`src/rtl/imem_loader_pkg.sv`:
```
// Shared types and constants for the boot-time instruction memory loader.
package imem_loader_pkg;

    typedef enum logic [2:0] {
        IDLE  = 3'd0,
        HDR   = 3'd1,
        LOAD  = 3'd2,
        FLUSH = 3'd3,
        DONE  = 3'd4,
        ERR   = 3'd5
    } Loader_State_t;

    localparam int unsigned LOADER_HDR_BYTES = 4;
    localparam int unsigned LOADER_SIZE      = 1024;
    localparam logic [1:0]  LOADER_LAST_LANE = 2'(LOADER_HDR_BYTES - 1);

    function automatic logic [31:0] word_to_byte_addr(input logic [31:0] idx);
        return idx << 2;
    endfunction

endpackage

```
`src/rtl/imem_loader_if.sv`:
```
// Byte-stream input and instruction-memory write port of the loader.
interface imem_loader_if;
    logic        rx_valid;
    logic [7:0]  rx_data;
    logic        rx_ready;
    logic        we;
    logic [31:0] waddr;
    logic [31:0] wdata;

    modport slave (
        input  rx_valid,
        input  rx_data,
        output rx_ready,
        output we,
        output waddr,
        output wdata
    );

    modport master (
        output rx_valid,
        output rx_data,
        input  rx_ready,
        input  we,
        input  waddr,
        input  wdata
    );
endinterface

```
`src/rtl/imem_loader_byte_assembler.sv`:
```
// Collects four little-endian bytes into a 32-bit word; the 4th byte is
// passed straight through so the word is available on the cycle it arrives.
module imem_loader_byte_assembler
    import imem_loader_pkg::*;
(
    input  logic        clk,
    input  logic        reset,
    input  logic        clear,
    input  logic        take,
    input  logic [7:0]  data,
    output logic [31:0] word,
    output logic        word_complete
);

    logic [1:0]  lane_r;
    logic [23:0] low_r;

    // lane counter and lower three byte lanes
    always_ff @(posedge clk or posedge reset) begin
        if (reset) begin
            lane_r <= 2'd0;
            low_r  <= 24'd0;
        end else if (clear) begin
            lane_r <= 2'd0;
            low_r  <= 24'd0;
        end else if (take) begin
            lane_r <= lane_r + 2'd1;
            case (lane_r)
                2'd0:    low_r[7:0]   <= data;
                2'd1:    low_r[15:8]  <= data;
                2'd2:    low_r[23:16] <= data;
                default: low_r        <= low_r;
            endcase
        end
    end

    assign word          = {data, low_r};
    assign word_complete = take && (lane_r == LOADER_LAST_LANE);

endmodule

```
`src/rtl/imem_loader.sv`:
```
// Boot loader: holds the core, reads a word-count header plus program words
// from a byte stream, writes them from address 0 upward, then releases the core.
module imem_loader
    import imem_loader_pkg::*;
#(
    parameter int unsigned SIZE = LOADER_SIZE
)
(
    input  logic         clk,
    input  logic         reset,
    input  logic         start,
    imem_loader_if.slave bus,
    output logic         core_hold,
    output logic         done,
    output logic         error
);

    Loader_State_t state_r;
    Loader_State_t next_state_s;

    logic        rx_ready_r;
    logic        core_hold_r;
    logic        done_r;
    logic        error_r;
    logic        we_r;
    logic [31:0] waddr_r;
    logic [31:0] wdata_r;
    logic [31:0] n_r;
    logic [31:0] k_r;

    logic        take_s;
    logic        clear_s;
    logic [31:0] word_s;
    logic        word_complete_s;
    logic        hdr_done_s;
    logic        write_s;
    logic        last_word_s;

    // rx_ready is a registered copy of "state is HDR or LOAD"
    assign take_s      = bus.rx_valid && rx_ready_r;
    assign clear_s     = (state_r == IDLE);
    assign last_word_s = ((k_r + 32'd1) == n_r);

    imem_loader_byte_assembler u_asm (
        .clk           (clk),
        .reset         (reset),
        .clear         (clear_s),
        .take          (take_s),
        .data          (bus.rx_data),
        .word          (word_s),
        .word_complete (word_complete_s)
    );

    // state register
    always_ff @(posedge clk or posedge reset) begin
        if (reset) begin
            state_r <= IDLE;
        end else begin
            state_r <= next_state_s;
        end
    end

    // next-state decode and per-cycle strobes
    always_comb begin
        next_state_s = state_r;
        hdr_done_s   = 1'b0;
        write_s      = 1'b0;
        case (state_r)
            IDLE: begin
                if (start) begin
                    next_state_s = HDR;
                end else begin
                    next_state_s = IDLE;
                end
            end
            HDR: begin
                if (word_complete_s) begin
                    hdr_done_s = 1'b1;
                    if (word_s == 32'd0) begin
                        next_state_s = DONE;
                    end else if (word_s > 32'(SIZE)) begin
                        next_state_s = ERR;
                    end else begin
                        next_state_s = LOAD;
                    end
                end else begin
                    next_state_s = HDR;
                end
            end
            LOAD: begin
                if (word_complete_s) begin
                    write_s = 1'b1;
                    if (last_word_s) begin
                        next_state_s = FLUSH;
                    end else begin
                        next_state_s = LOAD;
                    end
                end else begin
                    next_state_s = LOAD;
                end
            end
            FLUSH:   next_state_s = DONE;
            DONE:    next_state_s = DONE;
            ERR:     next_state_s = ERR;
            default: next_state_s = IDLE;
        endcase
    end

    // status outputs registered from the next state
    always_ff @(posedge clk or posedge reset) begin
        if (reset) begin
            rx_ready_r  <= 1'b0;
            core_hold_r <= 1'b1;
            done_r      <= 1'b0;
            error_r     <= 1'b0;
        end else begin
            rx_ready_r  <= (next_state_s == HDR) || (next_state_s == LOAD);
            core_hold_r <= (next_state_s != DONE);
            done_r      <= (next_state_s == DONE);
            error_r     <= (next_state_s == ERR);
        end
    end

    // word count, word index and the registered write port
    always_ff @(posedge clk or posedge reset) begin
        if (reset) begin
            n_r     <= 32'd0;
            k_r     <= 32'd0;
            we_r    <= 1'b0;
            waddr_r <= 32'd0;
            wdata_r <= 32'd0;
        end else begin
            we_r <= write_s;
            if (hdr_done_s) begin
                n_r <= word_s;
                k_r <= 32'd0;
            end else if (write_s) begin
                k_r     <= k_r + 32'd1;
                waddr_r <= word_to_byte_addr(k_r);
                wdata_r <= word_s;
            end
        end
    end

    assign bus.rx_ready = rx_ready_r;
    assign bus.we       = we_r;
    assign bus.waddr    = waddr_r;
    assign bus.wdata    = wdata_r;
    assign core_hold    = core_hold_r;
    assign done         = done_r;
    assign error        = error_r;

endmodule
```
`src/flat_wrapper.sv`:
```
// flat-port wrapper written by rule: the top's interface ports become plain ports
module imem_loader_flat import imem_loader_pkg::*;
#(
    parameter int unsigned SIZE = LOADER_SIZE
)
  (clk, reset, start, core_hold, done, error, bus_rx_valid, bus_rx_data, bus_rx_ready, bus_we, bus_waddr, bus_wdata);
  imem_loader_if bus_i ();
  input  logic clk;
  input  logic reset;
  input  logic start;
  output logic core_hold;
  output logic done;
  output logic error;
  input wire logic [$bits(bus_i.rx_valid)-1:0] bus_rx_valid;
  input wire logic [$bits(bus_i.rx_data)-1:0] bus_rx_data;
  output wire logic [$bits(bus_i.rx_ready)-1:0] bus_rx_ready;
  output wire logic [$bits(bus_i.we)-1:0] bus_we;
  output wire logic [$bits(bus_i.waddr)-1:0] bus_waddr;
  output wire logic [$bits(bus_i.wdata)-1:0] bus_wdata;
  assign bus_i.rx_valid = bus_rx_valid;
  assign bus_i.rx_data = bus_rx_data;
  assign bus_rx_ready = bus_i.rx_ready;
  assign bus_we = bus_i.we;
  assign bus_waddr = bus_i.waddr;
  assign bus_wdata = bus_i.wdata;
  imem_loader #(.SIZE(SIZE)) u_core (.clk(clk), .reset(reset), .start(start), .bus(bus_i), .core_hold(core_hold), .done(done), .error(error));
endmodule
```
`config.mk`:
```
export PLATFORM = asap7
export DESIGN_NAME = imem_loader_flat
export DESIGN_NICKNAME = d
export VERILOG_FILES = /design/src/rtl/imem_loader_pkg.sv /design/src/rtl/imem_loader_if.sv /design/src/rtl/imem_loader_byte_assembler.sv /design/src/rtl/imem_loader.sv /design/src/flat_wrapper.sv
export SDC_FILE = /design/constraint.sdc
export NUM_CORES = 1
export LEC_CHECK = 0
export BUFFER_PORTS_ARGS = -buffer_cell BUFx3_ASAP7_75t_R
export CORE_MARGIN = 2
export CORE_UTILIZATION = 45
export CORNER = WC
export CTS_BUF_LIST = BUFx4_ASAP7_75t_R BUFx8_ASAP7_75t_R
export CTS_CLUSTER_DIAMETER = 15
export CTS_CLUSTER_SIZE = 24
export DETAILED_ROUTE_END_ITERATION = 6
export GPL_TIMING_DRIVEN = 0
export PLACE_DENSITY = 0.67
export SLEW_MARGIN = 20
export SYNTH_ARGS = -nofsm -noshare
export SYNTH_HDL_FRONTEND = slang
export SYNTH_SLANG_ARGS = --single-unit
export TNS_END_PERCENT = 5
```
`constraint.sdc`:
```
# times in ps, capacitances in fF
create_clock -name clk -period 885 [get_ports clk]
set_input_delay 44.25 -clock clk [delete_from_list [all_inputs] [get_ports clk]]
set_output_delay 44.25 -clock clk [all_outputs]
set_load 5 [all_outputs]
```
==> results of run 1 <==
==> layout by cell type (no fill, tap or decap), types with 11 or more instances in the layout <==
cell / netlist / layout
OR2x2: 19 / 19
INVx1: 114 / 113
TIEHIx1: 1 / 160
OAI21x1: 20 / 20
OA21x2: 86 / 86
BUFx3: 3 / 81
BUFx8: 0 / 16
DFFASRHQNx1: 160 / 160
OR4x1: 17 / 17
AND3x1: 18 / 18
AND2x2: 26 / 26
NAND2x1: 97 / 97
OA211x2: 18 / 18
BUFx2: 69 / 92
NOR2x1: 13 / 13
AOI21x1: 29 / 29
XOR2x2: 11 / 11
XNOR2x2: 34 / 34
OR3x1: 28 / 28
AO21x1: 32 / 32
==> flip-flops by register name, summed over array words and instances, names as in the netlist <==
register / cells
u_core.bus.wdata: 32
u_core.k_r: 32
u_core.n_r: 32
u_core.bus.waddr: 30
u_core.u_asm.low_r: 24
u_core.state_r: 3
u_core.u_asm.lane_r: 2
u_core.bus.rx_ready: 1
u_core.bus.we: 1
u_core.core_hold: 1
u_core.done: 1
u_core.error: 1
==> cell type report <==
cell class	instances	area (µm²)	share of cell area, %
Clock inverter	15	2.76	1.84
Multi-Input combinational cell	500	52.7	35.1
Inverter	114	5.06	3.37
Tie cell	162	7.09	4.72
Clock buffer	17	2.90	1.93
Sequential cell	160	60.7	40.4
Buffer	75	5.70	3.80
Tap cell	120	3.50	2.33
Timing Repair Buffer	105	9.78	6.52
==> per-stage QoR <==
stage	utilization, %	setup WS (ps)
2_1_floorplan	-	184
3_3_place_gp	52.8	107
3_5_place_dp	53.3	110
4_1_cts	56.0	99.8
5_1_grt	56.1	87.3
6_report	56.1	92.8
==> how the worst min path moves through the flow <==
stage / from / to / slack [ps] / cells after the start
after floorplan: bus_rx_data[0] / u_core.bus.wdata[24]$_DFFE_PP0P_ / 59 / 1
after global placement: u_core.bus.waddr[30]$_DFFE_PP0P_ / u_core.bus.waddr[30]$_DFFE_PP0P_ / 83 / 1
after detailed placement: reset / u_core.bus.waddr[27]$_DFFE_PP0P_ / 65 / 2
after CTS: bus_rx_data[3] / u_core.u_asm.low_r[3]$_DFFE_PP0P_ / 4 / 4
after global routing: bus_rx_data[5] / u_core.u_asm.low_r[5]$_DFFE_PP0P_ / 0.6 / 4
final: bus_rx_data[5] / u_core.u_asm.low_r[5]$_DFFE_PP0P_ / 7 / 4
==> metal layers <==
layer	vias up	GRT usage (%)	part of all wire (%)
M3	526	16.2	50
M6	0	0	0
M5	2	1.87	2.5
M4	78	2.36	10
M7	-	0	0
M2	4916	18.7	38
M1	3186	-	-
==> repair_timing <==
action                                  in CTS  in global routing
resized for setup                            0                  0
endpoints found under the setup margin       0                  0
hold buffers                                21                  2
endpoints found under the hold margin      149                  2
==> kinds of logic (layout without fill, tap and decap cells) <==
logic type	count (synthesis)	in the layout	share of synthesized area, %
other	2	162	0.0705
AO/OA/AOI/OAI	211	211	18.5
buffers and inverters	189	326	8.61
XOR/XNOR	45	45	5.81
flip-flops	160	160	48.9
AND/OR/NAND/NOR	244	244	18.2
==> where the power goes <==
group | switching (W) | leakage (nW) | internal (W)
sequential | 0.0000349 | 392 | 0.000224
clock | 0.0000741 | 85.3 | 0.0000597
combinational | 0.000163 | 1010 | 0.000142
total | 0.000272 | 1480 | 0.000426
==> worst reg2reg max path, stage by stage, from the launching register on <==
cell	delay (ps)
DFFASRHQNx1	128
OR5x1	81
BUFx3	43
OR4x1	89
OR5x1	108
BUFx6f	52
OR3x1	51
AOI22x1	30
AND5x1	76
AND5x2	72
OR2x2	34
==> run_results.csv, run 1 <==
group,metric,value,unit
global_route,groute.usage.overall,8.01,%
layout,syn2layout_area_growth,21.0,%
worst_setup_path,timing.rr.start,"u_core.k_r[3]$_DFFE_PP0P_",
timing,hold_viol,0,
timing,finalCritPeriodShare,89.5,%
clocking,cts_buffer_depth,2,
route,num_vias,8708,
timing,fmax,1260,MHz
placed_design,gp_congestion,0.583,
synth,yosysTopAreaCell,"DFFASRHQNx1",
placed_design,numPortBuffers,78,
synth,yosys_most_used_dff,"DFFASRHQNx1",
floorplanning,fp.dieArea,425,µm²
worst_setup_path,cp-endpoint,"u_core.state_r[0]$_DFF_PP0_",
placed_design,hpwlAfterDp,2110,µm
timing,final.setup_skew,10.4,ps
power_and_ir_drop,p_leak,1480,nW
synth,synth_top_area_share,48.9,%
route,wl_m3,1400,µm
route,wl_m2,1060,µm
synth,synth.most_common_cell,"DFFASRHQNx1",
synth,avgSynthCellArea,0.146,µm²
global_route,grt_max_degree,40,
timing,slew_headroom,56.9,%
worst_setup_path,crit_fanout,10,
placed_design,placed_area,143,µm²
timing,rsz0062_at_grt,"no",
timing,drv_slew,0,
global_route,grt_pass1_vias,7804,
layout,antennaDiodeCount,0,
synth,synthTopCellsByCount,"160 x DFFASRHQNx1, 114 x INVx1, 97 x NAND2x1",
synth,synth.cell_area,124,µm²
floorplanning,start_util,46.4,%
worst_setup_path,path_buf_inv,2,
layout,nNetsFinal,1147,
worst_setup_path,timing.rr.end,"u_core.state_r[0]$_DFF_PP0_",
clocking,worstSkewPairLatency,121,ps
timing,finalCriticalPeriod,792,ps
synth,synthTopCellsByArea,"DFFASRHQNx1 49%, OA21x2 7.1%, NAND2x1 6.8%",
worst_setup_path,start_kind,"flip-flop",
worst_setup_path,arrival,882,ps
route,wl_per_cell,2.22,µm
route,drt_iter0_drc,240,
placed_design,dp.cells,1213,
power_and_ir_drop,ir_drop,2.48,mV
worst_setup_path,critPathMaxStageDelay,128,ps
job,cap_viol_max_count,0,
min_path,min_path_type,"in -> reg",
worst_setup_path,cp-end-kind,"flip-flop",
clocking,cts_setup_buffers,0,
worst_setup_path,path_class,"reg -> reg",
worst_setup_path,cp.required,975,ps
route,dr.pass1.iters,4,
synth,ys_seq_elements,160,
run_status,status,"completed",
synth,synthDistinctLibCells,33,
worst_setup_path,path_depth,10,
floorplanning,fp.dieH,20.6,µm
floorplanning,die_x,20.6,µm
clocking,clk_pin_slew,29,ps
route,wl_m4,291,µm
global_route,grt_first_pass_wirelength,4330,µm
synth,synthCells,851,
synth,yosysSeqAreaShare,48.9,%
layout,final_area,150,µm²
route,ant_nets,0,
clocking,cts_tree,"built",
worst_setup_path,worstPathCellList,"OR5x1 -> BUFx3 -> OR4x1 -> OR5x1 -> BUFx6f -> OR3x1 -> AOI22x1 -> AND5x1 -> AND5x2 -> OR2x2",
layout,final_cells,1268,
route,via_per_inst,6.87,
layout,fill_cells,1479,
worst_setup_path,critPathMostFrequentCell,"OR5x1",
route,drt_wl_total,2820,µm
clocking,root_buffer,"BUFx4",
route,drc_errors,0,
clocking,cts.sinks,160,
clocking,h-tree-depth,4,
power_and_ir_drop,fin_total_pwr,0.000699,W
worst_setup_path,reg2reg_depth,10,
synth,yosys_warnings,1,
worst_setup_path,crit_slowest_cell,"DFFASRHQNx1",
worst_setup_path,cp-startpoint,"u_core.k_r[3]$_DFFE_PP0P_",
floorplanning,core-area,268,µm²
power_and_ir_drop,power_density,4660,mW/mm²
global_route,grt.overflow.total,0,
floorplanning,row_count,60,
clocking,cts-buffers-inserted,17,
layout,drive_gt1_share,35.6,%
worst_setup_path,cpLargestDelayFamily,"simple AND/OR/NAND/NOR gates",
floorplanning,pin_count,81,
timing,fin_tns_setup,0,ps
worst_setup_path,rrSetupSlack,93,ps
synth,synthArstFlopShare,100,%
timing,whs,7.02,ps
timing,setup_viol,0,
timing,worstMarginPinSlew,138,ps
Note: power is estimated with default switching activity, not from simulation.
==> run 2, diff against run 1 <==
--- a/config.mk
+++ b/config.mk
@@ -6,6 +6,7 @@
 export NUM_CORES = 1
 export LEC_CHECK = 0
 export BUFFER_PORTS_ARGS = -buffer_cell BUFx3_ASAP7_75t_R
+export CAP_MARGIN = 20
 export CORE_MARGIN = 2
 export CORE_UTILIZATION = 45
 export CORNER = WC
@@ -14,7 +15,6 @@
 export CTS_CLUSTER_SIZE = 24
 export DETAILED_ROUTE_END_ITERATION = 6
 export GPL_TIMING_DRIVEN = 0
-export PLACE_DENSITY = 0.67
 export SLEW_MARGIN = 20
 export SYNTH_ARGS = -nofsm -noshare
 export SYNTH_HDL_FRONTEND = slang
==> constraint.sdc (replaced) <==
# times in ps, capacitances in fF
create_clock -name clk -period 800 [get_ports clk]
set_input_delay 40 -clock clk [delete_from_list [all_inputs] [get_ports clk]]
set_output_delay 40 -clock clk [all_outputs]
set_load 5 [all_outputs]
==> run_results.csv, run 2 (synthesized netlist as in run 1, its figures left out) <==
group,metric,value,unit
power_and_ir_drop,ir_drop,2.80,mV
timing,slew_headroom,63.2,%
worst_setup_path,start_kind,"flip-flop",
floorplanning,start_util,46.4,%
floorplanning,fp.dieH,20.6,µm
floorplanning,core-area,268,µm²
min_path,min_path_type,"in -> reg",
layout,nNetsFinal,1156,
layout,antennaDiodeCount,0,
timing,fmax,1270,MHz
power_and_ir_drop,power_density,5110,mW/mm²
timing,worstMarginPinSlew,118,ps
worst_setup_path,worstPathCellList,"BUFx6f -> OR5x1 -> BUFx6f -> OR4x2 -> OR5x1 -> BUFx6f -> OR3x1 -> AOI22x1 -> AND5x2 -> AND5x2 -> OR2x2",
route,num_vias,8772,
clocking,worstSkewPairLatency,119,ps
timing,final.setup_skew,9.84,ps
timing,setup_viol,0,
clocking,cts_tree,"built",
placed_design,gp_congestion,0.583,
timing,setup_ws,9.66,ps
layout,final_cells,1276,
power_and_ir_drop,clkPwrFrac,17.8,%
timing,hold_viol,0,
worst_setup_path,cp.required,886,ps
worst_setup_path,path_buf_inv,3,
timing,finalCritPeriodShare,98.8,%
power_and_ir_drop,pwr-share-comb,44.8,%
worst_setup_path,cp-end-kind,"flip-flop",
global_route,groute.usage.overall,8.17,%
route,ant_nets,0,
worst_setup_path,arrival,876,ps
run_status,status,"completed",
clocking,h-tree-depth,4,
placed_design,hpwlAfterDp,2140,µm
layout,syn2layout_area_growth,20.6,%
clocking,clk_pin_slew,27,ps
placed_design,dp.cells,1212,
power_and_ir_drop,switching_power,0.000292,W
route,drc_errors,0,
power_and_ir_drop,p_leak,1490,nW
global_route,grt_pass1_vias,7652,
route,drt_wl_total,2910,µm
worst_setup_path,critPathMostFrequentCell,"BUFx6f",
floorplanning,fp.dieArea,425,µm²
global_route,grt.overflow.total,0,
layout,drive_gt1_share,36.2,%
timing,finalCriticalPeriod,790,ps
power_and_ir_drop,p_int,0.000471,W
global_route,grt_first_pass_wirelength,4380,µm
route,wl_per_cell,2.28,µm
timing,drv_slew,0,
clocking,root_buffer,"BUFx4",
route,drt_iter0_drc,249,
timing,rsz0062_at_grt,"no",
worst_setup_path,crit_fanout,9,
placed_design,numPortBuffers,78,
timing,fin_tns_setup,0,ps
worst_setup_path,crit_slowest_cell,"OR5x1",
power_and_ir_drop,p_seq_share,37.3,%
layout,multi_input_area,52.9,µm²
worst_setup_path,cpLargestDelayFamily,"simple AND/OR/NAND/NOR gates",
floorplanning,row_count,60,
worst_setup_path,path_class,"reg -> reg",
worst_setup_path,critPathMaxStageDelay,109,ps
layout,fill_cells,1524,
timing,whs,6.19,ps
layout,final_area,150,µm²
floorplanning,die_x,20.6,µm
placed_design,placed_area,143,µm²
global_route,grt_max_degree,46,
floorplanning,pin_count,81,
job,cap_viol_max_count,0,
clocking,cts-buffers-inserted,17,
layout,register_area,60.7,µm²
clocking,cts_buffer_depth,2,
placed_design,post-place-ws,6.55,ps
clocking,cts.sinks,160,
power_and_ir_drop,switching_share,38.2,%
route,via_per_inst,6.87,
route,dr.pass1.iters,4,
layout,final_cell_mix,"160 x DFFASRHQNx1, 160 x TIEHIx1, 113 x INVx1, 102 x BUFx2, 97 x NAND2x1",
[run 2: per-layer routing]
layer  global-route usage, %  wire length (µm)  vias to the layer above
M1                         -                 -                     3203
M2                      19.1              1130                     5025
M3                      16.6              1430                      472
M4                      2.25               266                       72
M5                      1.93                75                        0
M6                         0                 0                        0
M7                         0                 0                        -
[run 2: path summary, 6_finish.rpt]
check / depth (start not counted) / startpoint / to / slack [ps]
worst max-delay path: 11 / u_core.k_r[1]$_DFFE_PP0P_ / u_core.state_r[0]$_DFF_PP0_ / 10
worst min-delay path: 4 / bus_rx_data[3] / u_core.u_asm.low_r[3]$_DFFE_PP0P_ / 6
worst max register to register: 11 / u_core.k_r[1]$_DFFE_PP0P_ / u_core.state_r[0]$_DFF_PP0_ / 10
worst min register to register: 1 / u_core.bus.waddr[29]$_DFFE_PP0P_ / u_core.bus.waddr[29]$_DFFE_PP0P_ / 83
max in group asynchronous: 6 / reset / u_core.core_hold$_DFF_PP1_ / 646
min in group asynchronous: 5 / reset / u_core.bus.wdata[20]$_DFFE_PP0P_ / 22
[run 2: cell type report]
class	instances	area share, %
Tie cell	162	4.73
Buffer	75	3.85
Multi-Input combinational cell	500	35.3
Clock buffer	19	2.07
Clock inverter	12	0.847
Timing Repair Buffer	114	6.96
Tap cell	120	2.34
Sequential cell	160	40.5
Inverter	114	3.38
[run 2: power groups by stage]
stage               registers (W)  clock network [W]  logic (W)
floorplan                0.000284                  0   0.000256
global placement         0.000292                  0   0.000338
detailed placement       0.000292                  0   0.000340
CTS                      0.000287           0.000138   0.000345
global route             0.000289           0.000144   0.000361
finish                   0.000286           0.000136   0.000343
[run 2: timing repair]
item	4_1_cts	5_1_grt
endpoints found under the setup margin	1	1
hold buffers	23	2
cloned	0	0
resized for setup	0	3
setup buffers	2	6
pin swaps	0	2
endpoints found under the hold margin	62	2
[run 2: worst register-to-register path: stages, from the launching register on]
cell         delay (ps)
DFFASRHQNx1          94
BUFx6f               40
OR5x1                71
BUFx6f               37
OR4x2                91
OR5x1               111
BUFx6f               51
OR3x1                48
AOI22x1              36
AND5x2               73
AND5x2               71
OR2x2                35
[run 2: per-stage QoR]
stage / power (W) / util [%]
floorplan: 0.000540 / -
global placement: 0.000630 / 52.8
global route: 0.000794 / 55.9
detailed placement: 0.000632 / 53.3
finish: 0.000764 / 55.9
CTS: 0.000770 / 55.6
==> run 3, diff against run 2 <==
--- a/config.mk
+++ b/config.mk
@@ -5,6 +5,7 @@
 export SDC_FILE = /design/constraint.sdc
 export NUM_CORES = 1
 export LEC_CHECK = 0
+export ABC_AREA = 1
 export BUFFER_PORTS_ARGS = -buffer_cell BUFx3_ASAP7_75t_R
 export CAP_MARGIN = 20
 export CORE_MARGIN = 2
@@ -14,7 +15,9 @@
 export CTS_CLUSTER_DIAMETER = 15
 export CTS_CLUSTER_SIZE = 24
 export DETAILED_ROUTE_END_ITERATION = 6
+export GPL_ROUTABILITY_DRIVEN = 0
 export GPL_TIMING_DRIVEN = 0
+export PLACE_DENSITY_LB_ADDON = 0.05
 export SLEW_MARGIN = 20
 export SYNTH_ARGS = -nofsm -noshare
 export SYNTH_HDL_FRONTEND = slang
==> run_results.csv, run 3 <==
group,metric,value,unit
clocking,cts_tree,"built",
worst_setup_path,cpLargestDelayFamily,"simple AND/OR/NAND/NOR gates",
clocking,cts-buffers-inserted,17,
layout,final_cell_mix,"177 x INVx1, 160 x DFFASRHQNx1, 160 x TIEHIx1, 115 x AO21x1, 96 x NOR2x1",
floorplanning,start_util,45.8,%
clocking,root_buffer,"BUFx4",
route,drc_errors,0,
worst_setup_path,reg2reg_depth,16,
timing,final.setup_skew,9.09,ps
placed_design,hpwlAfterDp,2330,µm
synth,synth.cell_area,130,µm²
job,cap_viol_max_count,0,
layout,multi_input_area,55.6,µm²
worst_setup_path,cp-end-kind,"flip-flop",
global_route,groute.usage.overall,8.32,%
timing,drv_slew,0,
worst_setup_path,crit_slowest_cell,"DFFASRHQNx1",
run_status,status,"completed",
global_route,grt_pass1_vias,8247,
global_route,grt_first_pass_wirelength,4550,µm
clocking,cts_buffer_depth,2,
synth,synthTopCellsByArea,"DFFASRHQNx1 47%, AO21x1 7.8%, NOR2x1 6.5%",
worst_setup_path,critPathMostFrequentCell,"NAND2x1",
global_route,grt_max_degree,45,
layout,drive_gt1_share,21.5,%
synth,synth.most_common_cell,"INVx1",
power_and_ir_drop,ir_drop,1.87,mV
synth,synthCells,961,
worst_setup_path,timing.rr.end,"u_core.core_hold$_DFF_PP1_",
worst_setup_path,cp.required,885,ps
layout,fill_cells,1637,
timing,fmax,1490,MHz
min_path,min_path_cells,5,
timing,setup_viol,0,
clocking,h-tree-depth,4,
synth,synthTopCellsByCount,"178 x INVx1, 160 x DFFASRHQNx1, 115 x AO21x1",
power_and_ir_drop,fin_total_pwr,0.000552,W
synth,yosysTopAreaCell,"DFFASRHQNx1",
timing,fin_tns_setup,0,ps
power_and_ir_drop,power_density,3580,mW/mm²
placed_design,numPortBuffers,78,
timing,rsz0062_at_grt,"no",
route,route.top_layer_used,"M5",
synth,yosysSeqAreaShare,46.8,%
synth,yosys_most_used_dff,"DFFASRHQNx1",
worst_setup_path,start_kind,"flip-flop",
route,drt_wl_total,2970,µm
synth,yosys_warnings,1,
floorplanning,row_count,62,
route,wl_m4,233,µm
layout,nNetsFinal,1254,
floorplanning,fp.dieH,21.0,µm
timing,worstMarginPinSlew,161,ps
min_path,holdPathEnd,"u_core.u_asm.low_r[18]$_DFFE_PP0P_",
timing,slew_headroom,49.7,%
worst_setup_path,path_buf_inv,3,
synth,ys_seq_elements,160,
route,wl_m2,1150,µm
synth,avgSynthCellArea,0.135,µm²
worst_setup_path,worstPathCellList,"NOR3x1 -> NAND2x1 -> INVx2 -> NAND2x2 -> NOR2x2 -> NAND2x1 -> INVx1 -> OAI21x1 -> NAND2x1 -> NOR2x1 -> NAND2x1 -> NOR2x1 -> NAND2x1 -> OAI21x1 -> NOR2x2 -> INVx4",
synth,synthDistinctLibCells,30,
global_route,grt.overflow.total,0,
route,via_per_inst,6.51,
route,drt_iter0_drc,191,
min_path,min_path_type,"in -> reg",
clocking,cts_setup_buffers,0,
floorplanning,pin_count,81,
worst_setup_path,crit_fanout,7,
layout,fin_util,54.5,%
layout,syn2layout_area_growth,19.0,%
synth,synthArstFlopShare,100,%
worst_setup_path,critPathMaxStageDelay,131,ps
clocking,worstSkewPairLatency,118,ps
clocking,cts.sinks,160,
worst_setup_path,rrSetupSlack,127,ps
worst_setup_path,timing.rr.start,"u_core.k_r[2]$_DFFE_PP0P_",
floorplanning,die_x,21.0,µm
floorplanning,core-area,283,µm²
timing,finalCriticalPeriod,673,ps
route,dr.pass1.iters,4,
layout,mostFrequentLayoutCell,"INVx1",
min_path,holdCritStartpoint,"bus_rx_data[2]",
synth,synth_top_area_share,46.8,%
route,wl_per_cell,2.16,µm
clocking,clk_pin_slew,28,ps
worst_setup_path,path_class,"reg -> reg",
floorplanning,fp.dieArea,440,µm²
route,wl_m3,1520,µm
route,num_vias,8977,
power_and_ir_drop,p_leak,1660,nW
layout,register_area,60.7,µm²
timing,finalCritPeriodShare,84.2,%
worst_setup_path,arrival,758,ps
timing,hold_viol,0,
layout,antennaDiodeCount,0,
route,ant_nets,0,
run 3: cell count changes after synthesis, sizes merged, moves of 19 or more:
cell | before | now
OR2 | 19 | 0
NOR2 | 13 | 106
AO32 | 7 | 29
XNOR2 | 34 | 0
OA21 | 86 | 5
AND3 | 18 | 72
OAI21 | 20 | 48
INV | 114 | 182
NAND2 | 97 | 65
AO21 | 32 | 115
run 3: final cells by class:
cell class                      count  share of cell area [%]
Timing Repair Buffer              102                    6.16
Multi-Input combinational cell    548                    36.0
Clock buffer                       19                    2.06
Tie cell                          162                    4.59
Inverter                          182                    5.35
Sequential cell                   160                    39.3
Buffer                             69                    3.31
Clock inverter                     12                   0.813
Tap cell                          124                    2.34
run 3: worst max path at each step:
stage,startpoint,end,slack (ps),cells after the start
floorplan,u_core.k_r[2]$_DFFE_PP0P_,u_core.core_hold$_DFF_PP1_,199,16
global placement,reset,u_core.core_hold$_DFF_PP1_,92,2
detailed placement,u_core.k_r[2]$_DFFE_PP0P_,u_core.core_hold$_DFF_PP1_,133,16
CTS,u_core.k_r[2]$_DFFE_PP0P_,u_core.core_hold$_DFF_PP1_,127,16
global route,u_core.k_r[2]$_DFFE_PP0P_,u_core.core_hold$_DFF_PP1_,98,16
finish,u_core.k_r[2]$_DFFE_PP0P_,u_core.core_hold$_DFF_PP1_,127,16
run 3: power breakdown:
group          total, W  leakage (nW)  switching, W  internal [W]
Combinational  0.000191          1240      0.000112     0.0000772
Clock          0.000137          76.1     0.0000711     0.0000658
Sequential     0.000225           343     0.0000300      0.000194
Total          0.000552          1660      0.000213      0.000337
run 3: per-layer routing:
layer  global-route usage (%)  vias up
M1                          -     3454
M2                       18.7     5064
M3                       17.7      398
M4                       2.27       61
M5                       1.72        0
M6                          0        0
M7                          0        -
run 3: metrics by stage:
| stage | hold slack, ps | instances | setup WS [ps] | area [µm²] |
|---|---|---|---|---|
| 2_1_floorplan | 50.6 | 1121 | 199 | 137 |
| 3_3_place_gp | 85.2 | 1323 | 91.7 | 147 |
| 3_5_place_dp | 68.0 | 1326 | 133 | 148 |
| 4_1_cts | 0.578 | 1374 | 127 | 154 |
| 5_1_grt | 0.634 | 1378 | 98.4 | 154 |
| 6_report | 7.19 | 1378 | 127 | 154 |
run 3: what timing repair did:
action | in CTS | in global routing
hold buffers | 17 | 4
hold endpoints to repair | 86 | 6
endpoints found under the setup margin | 0 | 0
run 3: worst reg2reg max path, stage delays in order, from the launching register on:
cell	delay, ps
DFFASRHQNx1	131
NOR3x1	59
NAND2x1	65
INVx2	39
NAND2x2	52
NOR2x2	37
NAND2x1	34
INVx1	22
OAI21x1	21
NAND2x1	17
NOR2x1	21
NAND2x1	18
NOR2x1	20
NAND2x1	19
OAI21x1	40
NOR2x2	33
INVx4	13
run 3: cells by family (layout without fill, tap and decap cells):
kind of cell	Yosys count	in the layout	synth area share [%]
AOI/OAI and AO/OA	225	225	17.6
xor gates and xnor gates	23	23	2.85
buffers and inverters	251	384	10.2
DFF	160	160	46.8
other	2	162	0.0675
and+or+nand+nor	300	300	22.4
